**config.mk**
```make
export PLATFORM = asap7
export DESIGN_NAME = uart_tx_fifo
export DESIGN_NICKNAME = d
export VERILOG_FILES = /design/src/rtl/uart_tx_pkg.sv /design/src/rtl/uart_tx_fifo_sync_fifo.sv /design/src/rtl/uart_tx_fifo.sv
export SDC_FILE = /design/constraint.sdc
export NUM_CORES = 1
export LEC_CHECK = 0
export ABC_AREA = 1
export BUFFER_PORTS_ARGS = -buffer_cell BUFx2_ASAP7_75t_R
export CAP_MARGIN = 20
export CELL_PAD_IN_SITES_DETAIL_PLACEMENT = 1
export CELL_PAD_IN_SITES_GLOBAL_PLACEMENT = 2
export CORE_MARGIN = 1
export CORE_UTILIZATION = 41
export CORNER = WC
export DETAILED_ROUTE_END_ITERATION = 7
export MAX_ROUTING_LAYER = M5
export PLACE_DENSITY = 0.79
export SLEW_MARGIN = 20
export SYNTH_ARGS = -nofsm -noshare
export SYNTH_HDL_FRONTEND = slang
export SYNTH_SLANG_ARGS = --single-unit
export TNS_END_PERCENT = 50
```
**constraint.sdc**
```tcl
# times in ps, capacitances in fF
create_clock -name CLK -period 540 [get_ports CLK]
set_input_delay 162 -clock CLK [delete_from_list [all_inputs] [get_ports CLK]]
set_output_delay 162 -clock CLK [all_outputs]
set_load 3 [all_outputs]
```
**src/rtl/uart_tx_pkg.sv**
```systemverilog
// Shared types and constants for the buffered UART transmitter.
package uart_tx_pkg;

  typedef enum logic [2:0] {
    IDLE   = 3'd0,
    START  = 3'd1,
    DATA   = 3'd2,
    PARITY = 3'd3,
    STOP   = 3'd4
  } state_e;

  localparam logic PAR_EVEN = 1'b0;
  localparam logic PAR_ODD  = 1'b1;

endpackage

```
**src/rtl/uart_tx_fifo_sync_fifo.sv**
```systemverilog
// Show-ahead synchronous FIFO: rdata always reflects the head while not empty.
module sync_fifo #(
  parameter int DEPTH  = 4,
  parameter int DATA_W = 8
) (
  input  logic              clk,
  input  logic              rst,
  input  logic              push,
  input  logic              pop,
  input  logic [DATA_W-1:0] wdata,
  output logic [DATA_W-1:0] rdata,
  output logic              full,
  output logic              empty
);

  localparam int AW = $clog2(DEPTH);
  localparam logic [AW:0] PTR_ONE = {{AW{1'b0}}, 1'b1};

  logic [AW:0]       wr_ptr_r;
  logic [AW:0]       rd_ptr_r;
  logic [DATA_W-1:0] mem_r [DEPTH];
  logic              do_push_s;
  logic              do_pop_s;

  assign full      = (wr_ptr_r[AW] != rd_ptr_r[AW]) && (wr_ptr_r[AW-1:0] == rd_ptr_r[AW-1:0]);
  assign empty     = (wr_ptr_r == rd_ptr_r);
  assign do_push_s = push && !full;
  assign do_pop_s  = pop && !empty;
  assign rdata     = mem_r[rd_ptr_r[AW-1:0]];

  // Pointer update; the extra MSB distinguishes full from empty.
  always_ff @(posedge clk or posedge rst) begin
    if (rst) begin
      wr_ptr_r <= '0;
      rd_ptr_r <= '0;
    end else begin
      if (do_push_s) wr_ptr_r <= wr_ptr_r + PTR_ONE;
      if (do_pop_s)  rd_ptr_r <= rd_ptr_r + PTR_ONE;
    end
  end

  // Storage write; contents need no reset since the pointers define validity.
  always_ff @(posedge clk) begin
    if (do_push_s) mem_r[wr_ptr_r[AW-1:0]] <= wdata;
  end

endmodule

```
**src/rtl/uart_tx_fifo.sv**
```systemverilog
// Buffered UART transmitter: byte FIFO feeding a TICK-paced frame serializer
// (start, LSB-first data, optional parity, stop).
module uart_tx_fifo
  import uart_tx_pkg::*;
#(
  parameter int DEPTH  = 4,
  parameter int DATA_W = 8
) (
  input  logic              CLK,
  input  logic              RST,
  input  logic [DATA_W-1:0] P_DATA,
  input  logic              DATA_VALID,
  input  logic              TICK,
  input  logic              PAR_EN,
  input  logic              PAR_TYP,
  output logic              TX_OUT,
  output logic              Busy,
  output logic              FIFO_FULL,
  output logic              FIFO_EMPTY,
  output logic              OVERFLOW
);

  localparam int CW = $clog2(DATA_W);
  localparam logic [CW-1:0] LAST_BIT = CW'(DATA_W - 1);
  localparam logic [CW-1:0] CNT_ONE  = {{(CW-1){1'b0}}, 1'b1};

  state_e            state_r, state_s;
  logic [DATA_W-1:0] shift_r, shift_s;
  logic [CW-1:0]     cnt_r, cnt_s;
  logic              par_en_r, par_en_s;
  logic              par_bit_r, par_bit_s;
  logic              tx_r, tx_s;
  logic              ovf_r;
  logic              pop_s;
  logic [DATA_W-1:0] fifo_rdata;
  logic              fifo_full;
  logic              fifo_empty;

  function automatic logic frame_parity(input logic [DATA_W-1:0] d, input logic typ);
    return (^d) ^ (typ == PAR_ODD);
  endfunction

  sync_fifo #(
    .DEPTH (DEPTH),
    .DATA_W(DATA_W)
  ) u_fifo (
    .clk  (CLK),
    .rst  (RST),
    .push (DATA_VALID),
    .pop  (pop_s),
    .wdata(P_DATA),
    .rdata(fifo_rdata),
    .full (fifo_full),
    .empty(fifo_empty)
  );

  assign TX_OUT     = tx_r;
  assign Busy       = (state_r != IDLE);
  assign FIFO_FULL  = fifo_full;
  assign FIFO_EMPTY = fifo_empty;
  assign OVERFLOW   = ovf_r;

  // Serializer next-state and next-output logic; nothing moves without TICK.
  always_comb begin
    state_s   = state_r;
    shift_s   = shift_r;
    cnt_s     = cnt_r;
    par_en_s  = par_en_r;
    par_bit_s = par_bit_r;
    tx_s      = tx_r;
    pop_s     = 1'b0;
    if (TICK) begin
      case (state_r)
        IDLE, STOP: begin
          // STOP shares the IDLE load path so frames run back-to-back.
          if (!fifo_empty) begin
            pop_s     = 1'b1;
            shift_s   = fifo_rdata;
            par_en_s  = PAR_EN;
            par_bit_s = frame_parity(fifo_rdata, PAR_TYP);
            state_s   = START;
            tx_s      = 1'b0;
          end else begin
            state_s   = IDLE;
            tx_s      = 1'b1;
          end
        end
        START: begin
          tx_s    = shift_r[0];
          shift_s = {1'b0, shift_r[DATA_W-1:1]};
          cnt_s   = '0;
          state_s = DATA;
        end
        DATA: begin
          if (cnt_r != LAST_BIT) begin
            tx_s    = shift_r[0];
            shift_s = {1'b0, shift_r[DATA_W-1:1]};
            cnt_s   = cnt_r + CNT_ONE;
          end else if (par_en_r) begin
            tx_s    = par_bit_r;
            state_s = PARITY;
          end else begin
            tx_s    = 1'b1;
            state_s = STOP;
          end
        end
        PARITY: begin
          tx_s    = 1'b1;
          state_s = STOP;
        end
        default: begin
          tx_s    = 1'b1;
          state_s = IDLE;
        end
      endcase
    end else begin
      pop_s = 1'b0;
    end
  end

  // Serializer registers; the line idles high out of reset.
  always_ff @(posedge CLK or posedge RST) begin
    if (RST) begin
      state_r   <= IDLE;
      shift_r   <= '0;
      cnt_r     <= '0;
      par_en_r  <= 1'b0;
      par_bit_r <= 1'b0;
      tx_r      <= 1'b1;
    end else begin
      state_r   <= state_s;
      shift_r   <= shift_s;
      cnt_r     <= cnt_s;
      par_en_r  <= par_en_s;
      par_bit_r <= par_bit_s;
      tx_r      <= tx_s;
    end
  end

  // Sticky drop flag, judged against the registered full flag.
  always_ff @(posedge CLK or posedge RST) begin
    if (RST) begin
      ovf_r <= 1'b0;
    end else if (DATA_VALID && fifo_full) begin
      ovf_r <= 1'b1;
    end
  end

endmodule

```
==> results of run 1 <==
## per-layer routing
layer,vias up,share of wire
M5,0,0.028
M2,1416,0.45
M3,65,0.48
M1,1061,-
M7,-,0
M4,18,0.043
M6,0,0
## state kept, by name, indices dropped and copies added, names as in the netlist, 3 cells and up
| register | flops |
|---|---|
| u_fifo.mem_r | 32 |
| shift_r | 8 |
| cnt_r | 3 |
| state_r | 3 |
| u_fifo.rd_ptr_r | 3 |
| u_fifo.wr_ptr_r | 3 |
## worst max-delay path, cell delays in order (launching register included)
cell         delay, ps
DFFASRHQNx1        107
BUFx3               35
XNOR2x2             60
NAND2x2             22
NOR2x2              20
BUFx6f              30
## cell type report
class	instances	share of cell area
Clock buffer	8	0.02819
Inverter	24	0.02273
Multi-Input combinational cell	212	0.4407
Sequential cell	56	0.3831
Tap cell	74	0.04486
Tie cell	24	0.02182
Timing Repair Buffer	35	0.05850
## synthesized netlist by cell type, types with 2 or more instances
cell type / number / area [um^2]
AND2x2: 3 / 0.2624
AND3x1: 9 / 0.7873
AO21x1: 46 / 4.024
AOI22x1: 3 / 0.4374
BUFx2: 2 / 0.1458
BUFx3: 7 / 0.6124
BUFx4f: 3 / 0.3499
BUFx6f: 2 / 0.2916
DFFASRHQNx1: 24 / 9.098
DFFHQNx1: 32 / 9.331
INVx1: 23 / 1.006
NAND2x1: 5 / 0.4374
NOR2x1: 88 / 7.698
NOR2x2: 3 / 0.4374
OA21x2: 3 / 0.3062
OAI21x1: 24 / 2.799
OAI22x1: 2 / 0.2916
OR3x1: 5 / 0.4374
XNOR2x2: 3 / 0.4811
XOR2x2: 10 / 1.604
## cells by family after synthesis
group                  share of synthesized area
AND/OR/NAND/NOR                           0.2498
AO/OA/AOI/OAI                             0.1909
flip-flops                                0.4356
buffers and inverters                    0.06513
XOR/XNOR                                 0.05755
other                                   0.001034
## through the flow
step / setup TNS (ps) / hold WS, ps / utilization / worst slack (ps) / cells
floorplan: 0 / 79.07 / - / 55.89 / 331
global placement: 0 / 82.53 / 0.4560 / 46.20 / 419
detailed placement: 0 / 83.66 / 0.4560 / 43.48 / 419
CTS: -1.926 / 80.29 / 0.4730 / -1.926 / 430
global route: -7.266 / 77.20 / 0.4768 / -5.164 / 433
finish: 0 / 78.98 / 0.4768 / 13.59 / 433
## cells in the final DEF (no fill, tap or decap), types with 2 or more instances in the layout
cell type	Yosys	final
AO21x1	46	46
OAI21x1	24	24
XOR2x2	10	10
XNOR2x2	3	3
BUFx2	2	30
INVx1	23	23
DFFASRHQNx1	24	24
AOI22x1	3	3
OA21x2	3	3
NOR2x2	3	3
AND2x2	3	3
OR3x1	5	5
OAI22x1	2	2
TIEHIx1	1	24
BUFx6f	2	2
NAND2x1	5	5
DFFHQNx1	32	32
AND3x1	9	8
NOR2x1	88	88
BUFx3	7	8
BUFx24	0	2
## how the worst min path moves through the flow
stage,slack (ps),from,to
2_1_floorplan,79,cnt_r[0],cnt_r[0]
3_3_place_gp,83,cnt_r[0],cnt_r[0]
3_5_place_dp,84,cnt_r[0],cnt_r[0]
4_1_cts,80,RST,state_r[0]
5_1_grt,77,PAR_EN,par_en_r
6_report,79,cnt_r[0],cnt_r[0]
## power by group through the flow
stage | combinational (mW) | clock (mW) | sequential [mW]
floorplan | 0.346 | 0 | 0.217
global placement | 0.364 | 0 | 0.224
detailed placement | 0.367 | 0 | 0.224
CTS | 0.375 | 0.0718 | 0.219
global route | 0.402 | 0.0742 | 0.222
finish | 0.380 | 0.0707 | 0.217
## what timing repair did
item                                    in CTS  in global routing
resized for setup                            4                  5
setup buffers                                3                  3
cloned                                       0                  0
endpoints found under the setup margin       2                  3
pin swaps                                    0                  2
==> run_results.csv, run 1 <==
group,metric,value,unit
sta,worstMarginPinSlew,134.0,ps
placement,placed_area,46.00,um^2
layout,n_antenna_cell,0,
hold_path,hp-class,"reg2reg",
placement,io_buffers,18,
grt,grt_overflow_total,0,
layout,postLayoutCellArea,48.10,um^2
setup_path,crit_start,"u_fifo.rd_ptr_r[1]",
floorplanning,die_y,12.16,um
layout,final.fill_count,652,
clock_network,cts_root_buffer,"BUFx2",
pwr,ir_drop,4213,uV
route,drt_iter0_markers,45,
logic_synthesis,yosysUniqueCellTypes,31,
setup_path,r2r-end,"par_bit_r",
setup_path,cp.required,378,ps
clock_network,cts-buffers-inserted,5,
setup_path,critPathKind,"reg2out",
logic_synthesis,synth-seq-cells,56,
pwr,pwr-share-seq,0.325,
floorplanning,dieArea,147.8,um^2
grt,grt_first_pass_wirelength,1199,um
floorplanning,coreArea,100.9,um^2
logic_synthesis,synth_seq_area_share,0.4356,
sta,setup_viol,0,
route,drc,0,
route,first_pass_iters,3,
layout,drive_gt1_frac,0.2006,
pwr,finalPower,667.8,uW
sta,hold_viol_final,0,
setup_path,endpoint_kind,"primary output",
clock_network,path_clk_slew,80,ps
sta,finClkSkew,11.73,ps
placement,hpwlAfterDp,528.6,um
setup_path,endpoint,"FIFO_EMPTY",
setup_path,crit_arrival,364,ps
floorplanning,dieWidth,12.16,um
route,drtAntennaViolNets,0,
grt,grt_use_m3,0.1214,
route,m3_wirelength,335,um
route,wl_m4,30,um
sta,timing.final.crit_share,0.9748,
floorplanning,start_util,0.4194,
pwr,p_clk_frac,0.106,
route,viasPerCell,5.912,
logic_synthesis,async_flop_share,0.4286,
setup_path,ff2ff_setup_slack,25,ps
pwr,power_density,13880,mW/mm^2
pwr,p_sw,258.2,uW
sta,rsz0062_at_grt,"yes",
layout,nets,372,
route,wirelength_m2,318,um
floorplanning,io_pins,19,
grt,grt_max_degree,19,
flow_run,cap_violations,0,
sta,relSlewSlack,0.5811,
sta,clock.fmax,1900,MHz
clock_network,cts.hold.buffers_added,0,
route,vias,2560,
pwr,p_comb_frac,0.569,
setup_path,critPathMaxFanout,2,
grt,grt_usage,0.08084,
logic_synthesis,yosys_warnings,1,
clock_network,clock-sinks,56,
grt,busiest_layer,"M2",
clock_network,cts_max_level,2,
placement,place_congestion,0.5381,
setup_path,timing.rr.start,"u_fifo.rd_ptr_r[0]",
logic_synthesis,ys.flop_type,"DFFHQNx1",
layout,area_delta_synth_final,13.68,%
logic_synthesis,avgSynthCellArea,0.1374,um^2
hold_path,min_delay_path_depth,1,
clock_network,cts_tree,"built",
setup_path,reg2regPathDepth,10,
route,drt_wl_total,704,um
pwr,p_int,409.1,uW
logic_synthesis,syn_area,42.31,um^2
setup_path,worst_setup_path_start_kind,"flip-flop",
floorplanning,num_rows,37,
layout,multiInputGateArea,21.20,um^2
sta,slew_violations,0,
status,status,"complete, no violations",
pwr,leakage,464.9,nW
grt,grt_pass1_vias,2562,
grt,use_m4,0.01612,
clock_network,clk_latency,93,ps
logic_synthesis,synthCells,308,
clock_network,clockBufferDepth,2,
pwr,p_sw_frac,0.3867,
grt,gr-usage-m2,0.1460,
sta,period_needed,526.4,ps
route,wl_per_cell,1.626,um
layout,regArea,18.43,um^2
Power figures use the tool's default switching activity.
==> run 2, diff against run 1 <==
PLACE_DENSITY = 0.88   (was 0.79)
RECOVER_POWER = 100   (was default)
==> run 2 against run 1 <==
Compared with the run above: critical path type is now reg2reg; global-route usage down 0.19 points; clock power down 39%; sequential power about the same; die area unchanged; core utilization down 1.2 points; power down 5.3%; final cell count down 0.23%; largest cell class unchanged; register-to-register slack about the same; clock-buffer cell count down 3.
==> run_results.csv, run 2 (synthesis gave the netlist of run 1 again) <==
group,metric,value,unit
status,status,"complete, no violations",
layout,regArea,18.43,um^2
sta,timing.final.crit_share,0.9551,
setup_path,critPathKind,"reg2reg",
pwr,p_int,374.5,uW
route,drt_iter0_markers,67,
sta,period_needed,515.7,ps
sta,worstMarginPinSlew,204.8,ps
placement,io_buffers,18,
route,drtAntennaViolNets,0,
setup_path,worst_setup_path_start_kind,"flip-flop",
grt,grt_max_degree,19,
setup_path,cp.required,608,ps
clock_network,clk_latency,93,ps
sta,hold_viol_final,0,
layout,final_cell_mix,"NOR2x1, AO21x1, BUFx2",
sta,finClkSkew,11.79,ps
route,drt_wl_total,695,um
pwr,p_comb_frac,0.589,
grt,use_m4,0.01612,
clock_network,cts_root_buffer,"BUFx2",
floorplanning,num_rows,37,
grt,busiest_layer,"M2",
pwr,p_clk_frac,0.068,
setup_path,endpoint_kind,"flip-flop",
grt,grt_first_pass_wirelength,1170,um
grt,grt_pass1_vias,2521,
setup_path,timing.rr.start,"u_fifo.rd_ptr_r[2]",
sta,rsz0062_at_grt,"no",
route,viasPerCell,5.813,
pwr,pwr-share-seq,0.343,
floorplanning,start_util,0.4194,
flow_run,cap_violations,0,
layout,multiInputGateArea,20.97,um^2
pwr,ir_drop,3589,uV
layout,final_common_cell,"NOR2x1",
grt,grt_overflow_total,0,
clock_network,cts-buffers-inserted,5,
floorplanning,dieArea,147.8,um^2
floorplanning,io_pins,19,
route,first_pass_iters,4,
layout,nets,371,
pwr,finalPower,632.3,uW
floorplanning,die_y,12.16,um
pwr,power_density,13490,mW/mm^2
clock_network,cts_max_level,2,
layout,drive_gt1_frac,0.1899,
sta,tns,0,ps
pwr,p_sw_frac,0.4071,
placement,place_congestion,0.5506,
layout,largest_register_ffs,32,
hold_path,hp-class,"reg2reg",
grt,gr-usage-m2,0.1385,
hold_path,hold_start,"cnt_r[0]",
grt,grt_usage,0.07892,
clock_network,cts_tree,"built",
setup_path,crit_arrival,583,ps
route,drc,0,
floorplanning,dieWidth,12.16,um
layout,n_antenna_cell,0,
clock_network,path_clk_slew,80,ps
pwr,leakage,430.6,nW
route,wl_per_cell,1.609,um
clock_network,cts.hold.buffers_added,0,
layout,final.fill_count,678,
sta,setup_viol,0,
setup_path,crit_start,"u_fifo.rd_ptr_r[2]",
sta,relSlewSlack,0.3599,
clock_network,clock-sinks,56,
route,vias,2511,
layout,area_delta_synth_final,10.82,%
setup_path,critPathMaxFanout,14,
clock_network,clockBufferDepth,2,
floorplanning,coreArea,100.9,um^2
sta,slew_violations,0,
grt,grt_use_m3,0.1227,
pwr,p_sw,257.4,uW
sta,clock.fmax,1939,MHz
placement,hpwlAfterDp,520.9,um
## run 2: cell count changes in the layout (fill, tap and decap cells not counted), moves of 2 or more
cell    previous run  this run
BUFx2             30        36
BUFx3              8         2
BUFx24             2         0
BUFx6f             2         0
INVx5              0         2
NOR2x1            88        90
NOR2x2             3         1
## run 2: layout make-up
| class | instances | area share |
|---|---|---|
| inverter | 24 | 0.02332 |
| tie | 24 | 0.02239 |
| clock buffer | 5 | 0.007774 |
| tap | 74 | 0.04602 |
| timing repair buffer | 34 | 0.05442 |
| sequential | 56 | 0.3930 |
| multi-input combinational | 212 | 0.4471 |
| clock inverter | 3 | 0.005908 |
## run 2: path summary, 6_finish.rpt
kind / slack, ps / end / depth (start not counted)
max: 24 / shift_r[0] / 7
min: 80 / cnt_r[0] / 1
max reg2reg: 24 / shift_r[0] / 7
min reg2reg: 80 / cnt_r[0] / 1
max in group asynchronous: 293 / cnt_r[0] / 3
min in group asynchronous: 107 / u_fifo.wr_ptr_r[2] / 2
## run 2: repair_timing
item	CTS	global route
cloned	0	0
pin swaps	0	1
endpoints found under the setup margin	2	2
gates resized for setup	1	2
setup buffers	6	1
## run 2: layer usage
layer,part of all wire,wire length (um)
M2,0.44,306
M3,0.49,341
M4,0.042,29
M5,0.026,18
M6,0,0
M7,0,0
## run 2: power by group through the flow
stage	logic (mW)	clock network [mW]	registers, mW
2_1_floorplan	0.346	0	0.217
3_3_place_gp	0.361	0	0.225
3_5_place_dp	0.365	0	0.225
4_1_cts	0.375	0.0440	0.218
5_1_grt	0.393	0.0469	0.221
6_report	0.373	0.0428	0.217
## run 2: critical path: stages, from the launching register on
cell	delay, ps
DFFASRHQNx1	114
XOR2x2	61
BUFx2	31
NOR2x2	17
OR3x1	70
AND2x4	46
NOR2x1	89
OA21x2	64
## run 2: stage by stage
stage / hold slack, ps / std cells / cell area (um^2) / util / setup WS (ps)
floorplan: 79.07 / 331 / 43.32 / - / 55.89
global placement: 82.46 / 417 / 45.85 / 0.4545 / 47.75
detailed placement: 83.41 / 417 / 45.85 / 0.4545 / 43.28
CTS: 80.55 / 431 / 46.95 / 0.4654 / 6.738
global route: 76.91 / 432 / 46.89 / 0.4648 / 4.521
finish: 79.65 / 432 / 46.89 / 0.4648 / 24.26
==> run 3, diff against run 2 <==
CORE_UTILIZATION = 37   (was 41)
PLACE_DENSITY = 0.84   (was 0.88)
clock period = 448 ps   (was 540 ps; I/O delays follow)
==> run 3 against run 2 <==
Compared with the run above: the flow now finishes with violations (setup timing); core utilization is 1.8 points lower; critical path type is now reg2out; largest power group unchanged; first-iteration DRC count is 64% lower; critical path depth is 4 lower; register-to-register slack worse by 59 ps; clock skew is 5.1 ps lower.
==> run_results.csv, run 3 (synthesis gave the netlist of run 1 again) <==
group,metric,value,unit
status,status,"finished, violations left",
status,violations,"setup timing",
placement,place_congestion,0.5386,
route,drt_wl_total,705,um
floorplanning,start_util,0.3777,
sta,tns,-191.4,ps
clock_network,cts.hold.buffers_added,0,
sta,worstMarginPinSlew,158.9,ps
route,first_pass_iters,2,
grt,grt_pass1_vias,2673,
grt,grt_overflow_total,0,
route,drtAntennaViolNets,0,
floorplanning,coreArea,112.0,um^2
setup_path,critPathBufInv,1,
clock_network,clock-sinks,56,
route,wl_per_cell,1.516,um
sta,finClkSkew,6.667,ps
layout,area_delta_synth_final,18.26,%
layout,nets,400,
layout,final_common_cell,"NOR2x1",
grt,grt_usage,0.07448,
clock_network,path_clk_slew,49,ps
setup_path,critPathSlowestCell,"DFFASRHQNx1",
setup_path,critPathKind,"reg2out",
setup_path,cp.required,314,ps
clock_network,cts-buffers-inserted,5,
sta,rsz0062_at_grt,"yes",
clock_network,clk_latency,89,ps
layout,regArea,18.43,um^2
grt,grt_first_pass_wirelength,1209,um
placement,hpwlAfterDp,544.2,um
hold_path,hp-class,"in2reg",
layout,final.fill_count,730,
floorplanning,num_rows,39,
sta,relSlewSlack,0.5034,
clock_network,clockBufferDepth,2,
sta,clock.fmax,2031,MHz
layout,multiInputGateArea,21.18,um^2
pwr,power_density,16580,mW/mm^2
floorplanning,dieWidth,12.69,um
route,vias,2617,
pwr,leakage,487.1,nW
sta,setup_viol,10,
layout,final_cell_mix,"NOR2x1, BUFx2, AO21x1",
setup_path,crit_chain,"XOR2x2, AND3x2, BUFx3",
sta,hold_viol_final,0,
sta,period_needed,492.4,ps
setup_path,critPathMaxFanout,3,
floorplanning,die_y,12.69,um
clock_network,cts_max_level,2,
clock_network,cts_root_buffer,"BUFx4",
pwr,finalPower,829.6,uW
setup_path,critPathMaxStageDelay,108,ps
floorplanning,io_pins,19,
placement,io_buffers,18,
setup_path,crit_arrival,358,ps
flow_run,cap_violations,0,
route,drt_iter0_markers,24,
sta,slew_violations,0,
route,drc,0,
grt,grt_max_degree,20,
setup_path,worst_setup_path_start_kind,"flip-flop",
layout,drive_gt1_frac,0.2636,
sta,timing.final.crit_share,1.099,
setup_path,path_delay_family,"flip-flops",
layout,largest_register_ffs,32,
pwr,ir_drop,4571,uV
clock_network,cts_tree,"built",
route,viasPerCell,5.628,
setup_path,endpoint_kind,"primary output",
floorplanning,dieArea,161.1,um^2
layout,n_antenna_cell,0,
sta,layout_setup_ws,-44.42,ps
-- run 3: changes by cell type in the layout (fill, tap and decap cells not counted), moves of 2 or more --
cell and change:
NOR2x2 +3, INVx1 -2, BUFx2 +11, BUFx3 +8, BUFx4 +5, NOR2x1 -2
BUFx6f +5, INVx2 +2, INVx6 +2
-- run 3: final timing paths --
check | depth (start not counted) | start | slack [ps] | end
setup / recovery | 3 | u_fifo.rd_ptr_r[2] | -44 | FIFO_FULL
hold / removal | 2 | DATA_VALID | 69 | OVERFLOW
setup reg to reg | 10 | u_fifo.rd_ptr_r[0] | -34 | par_bit_r
hold reg to reg | 1 | cnt_r[0] | 83 | cnt_r[0]
max in group asynchronous | 3 | RST | 236 | u_fifo.rd_ptr_r[1]
min in group asynchronous | 2 | RST | 75 | shift_r[5]
-- run 3: power by group --
group	switching [mW]	internal (mW)
clock network	0.0407	0.0200
logic	0.243	0.266
registers	0.0441	0.215
-- run 3: stage by stage --
| stage | std cells | hold WS, ps | util | instance area (um^2) | setup slack, ps |
|---|---|---|---|---|---|
| floorplan | 331 | 79.07 | - | 43.81 | -18.15 |
| global placement | 447 | 82.07 | 0.4334 | 48.55 | -7.458 |
| detailed placement | 447 | 83.47 | 0.4334 | 48.55 | -16.25 |
| CTS | 461 | 67.01 | 0.4470 | 50.07 | -54.60 |
| global route | 465 | 62.36 | 0.4467 | 50.04 | -54.44 |
| finish | 465 | 68.53 | 0.4467 | 50.04 | -44.42 |
-- run 3: metal layers --
metal / GRT usage / up-vias / routed length, um
M6: - / 0 / 0
M2: 0.1309 / 1420 / 310
M7: - / - / 0
M1: - / 1118 / -
M4: 0.01571 / 18 / 24
M3: 0.1145 / 61 / 353
M5: 0.01749 / 0 / 17
-- run 3: timing repair --
item / in CTS / in global routing
setup buffers: 7 / 5
pin swaps: 1 / 4
endpoints found under the setup margin: 12 / 20
gates cloned: 1 / 0
resized for setup: 9 / 3
-- run 3: worst register-to-register path, stage delays in order (launching register included) --
cell and delay, ps:
DFFASRHQNx1 113, BUFx3 57, BUFx6f 41, OAI21x1 24, NOR2x1 23, NOR2x1 24, XOR2x2 45, XOR2x2 44
XOR2x1 41, AND2x2 34, OAI21x1 17
-- run 3: area by class of cell --
class	instances	area share
Timing Repair Buffer	62	0.1005
Tap cell	78	0.04545
Multi-Input combinational cell	213	0.4234
Tie cell	24	0.02098
Inverter	24	0.02448
Clock buffer	5	0.01020
Clock inverter	3	0.006702
Sequential cell	56	0.3683
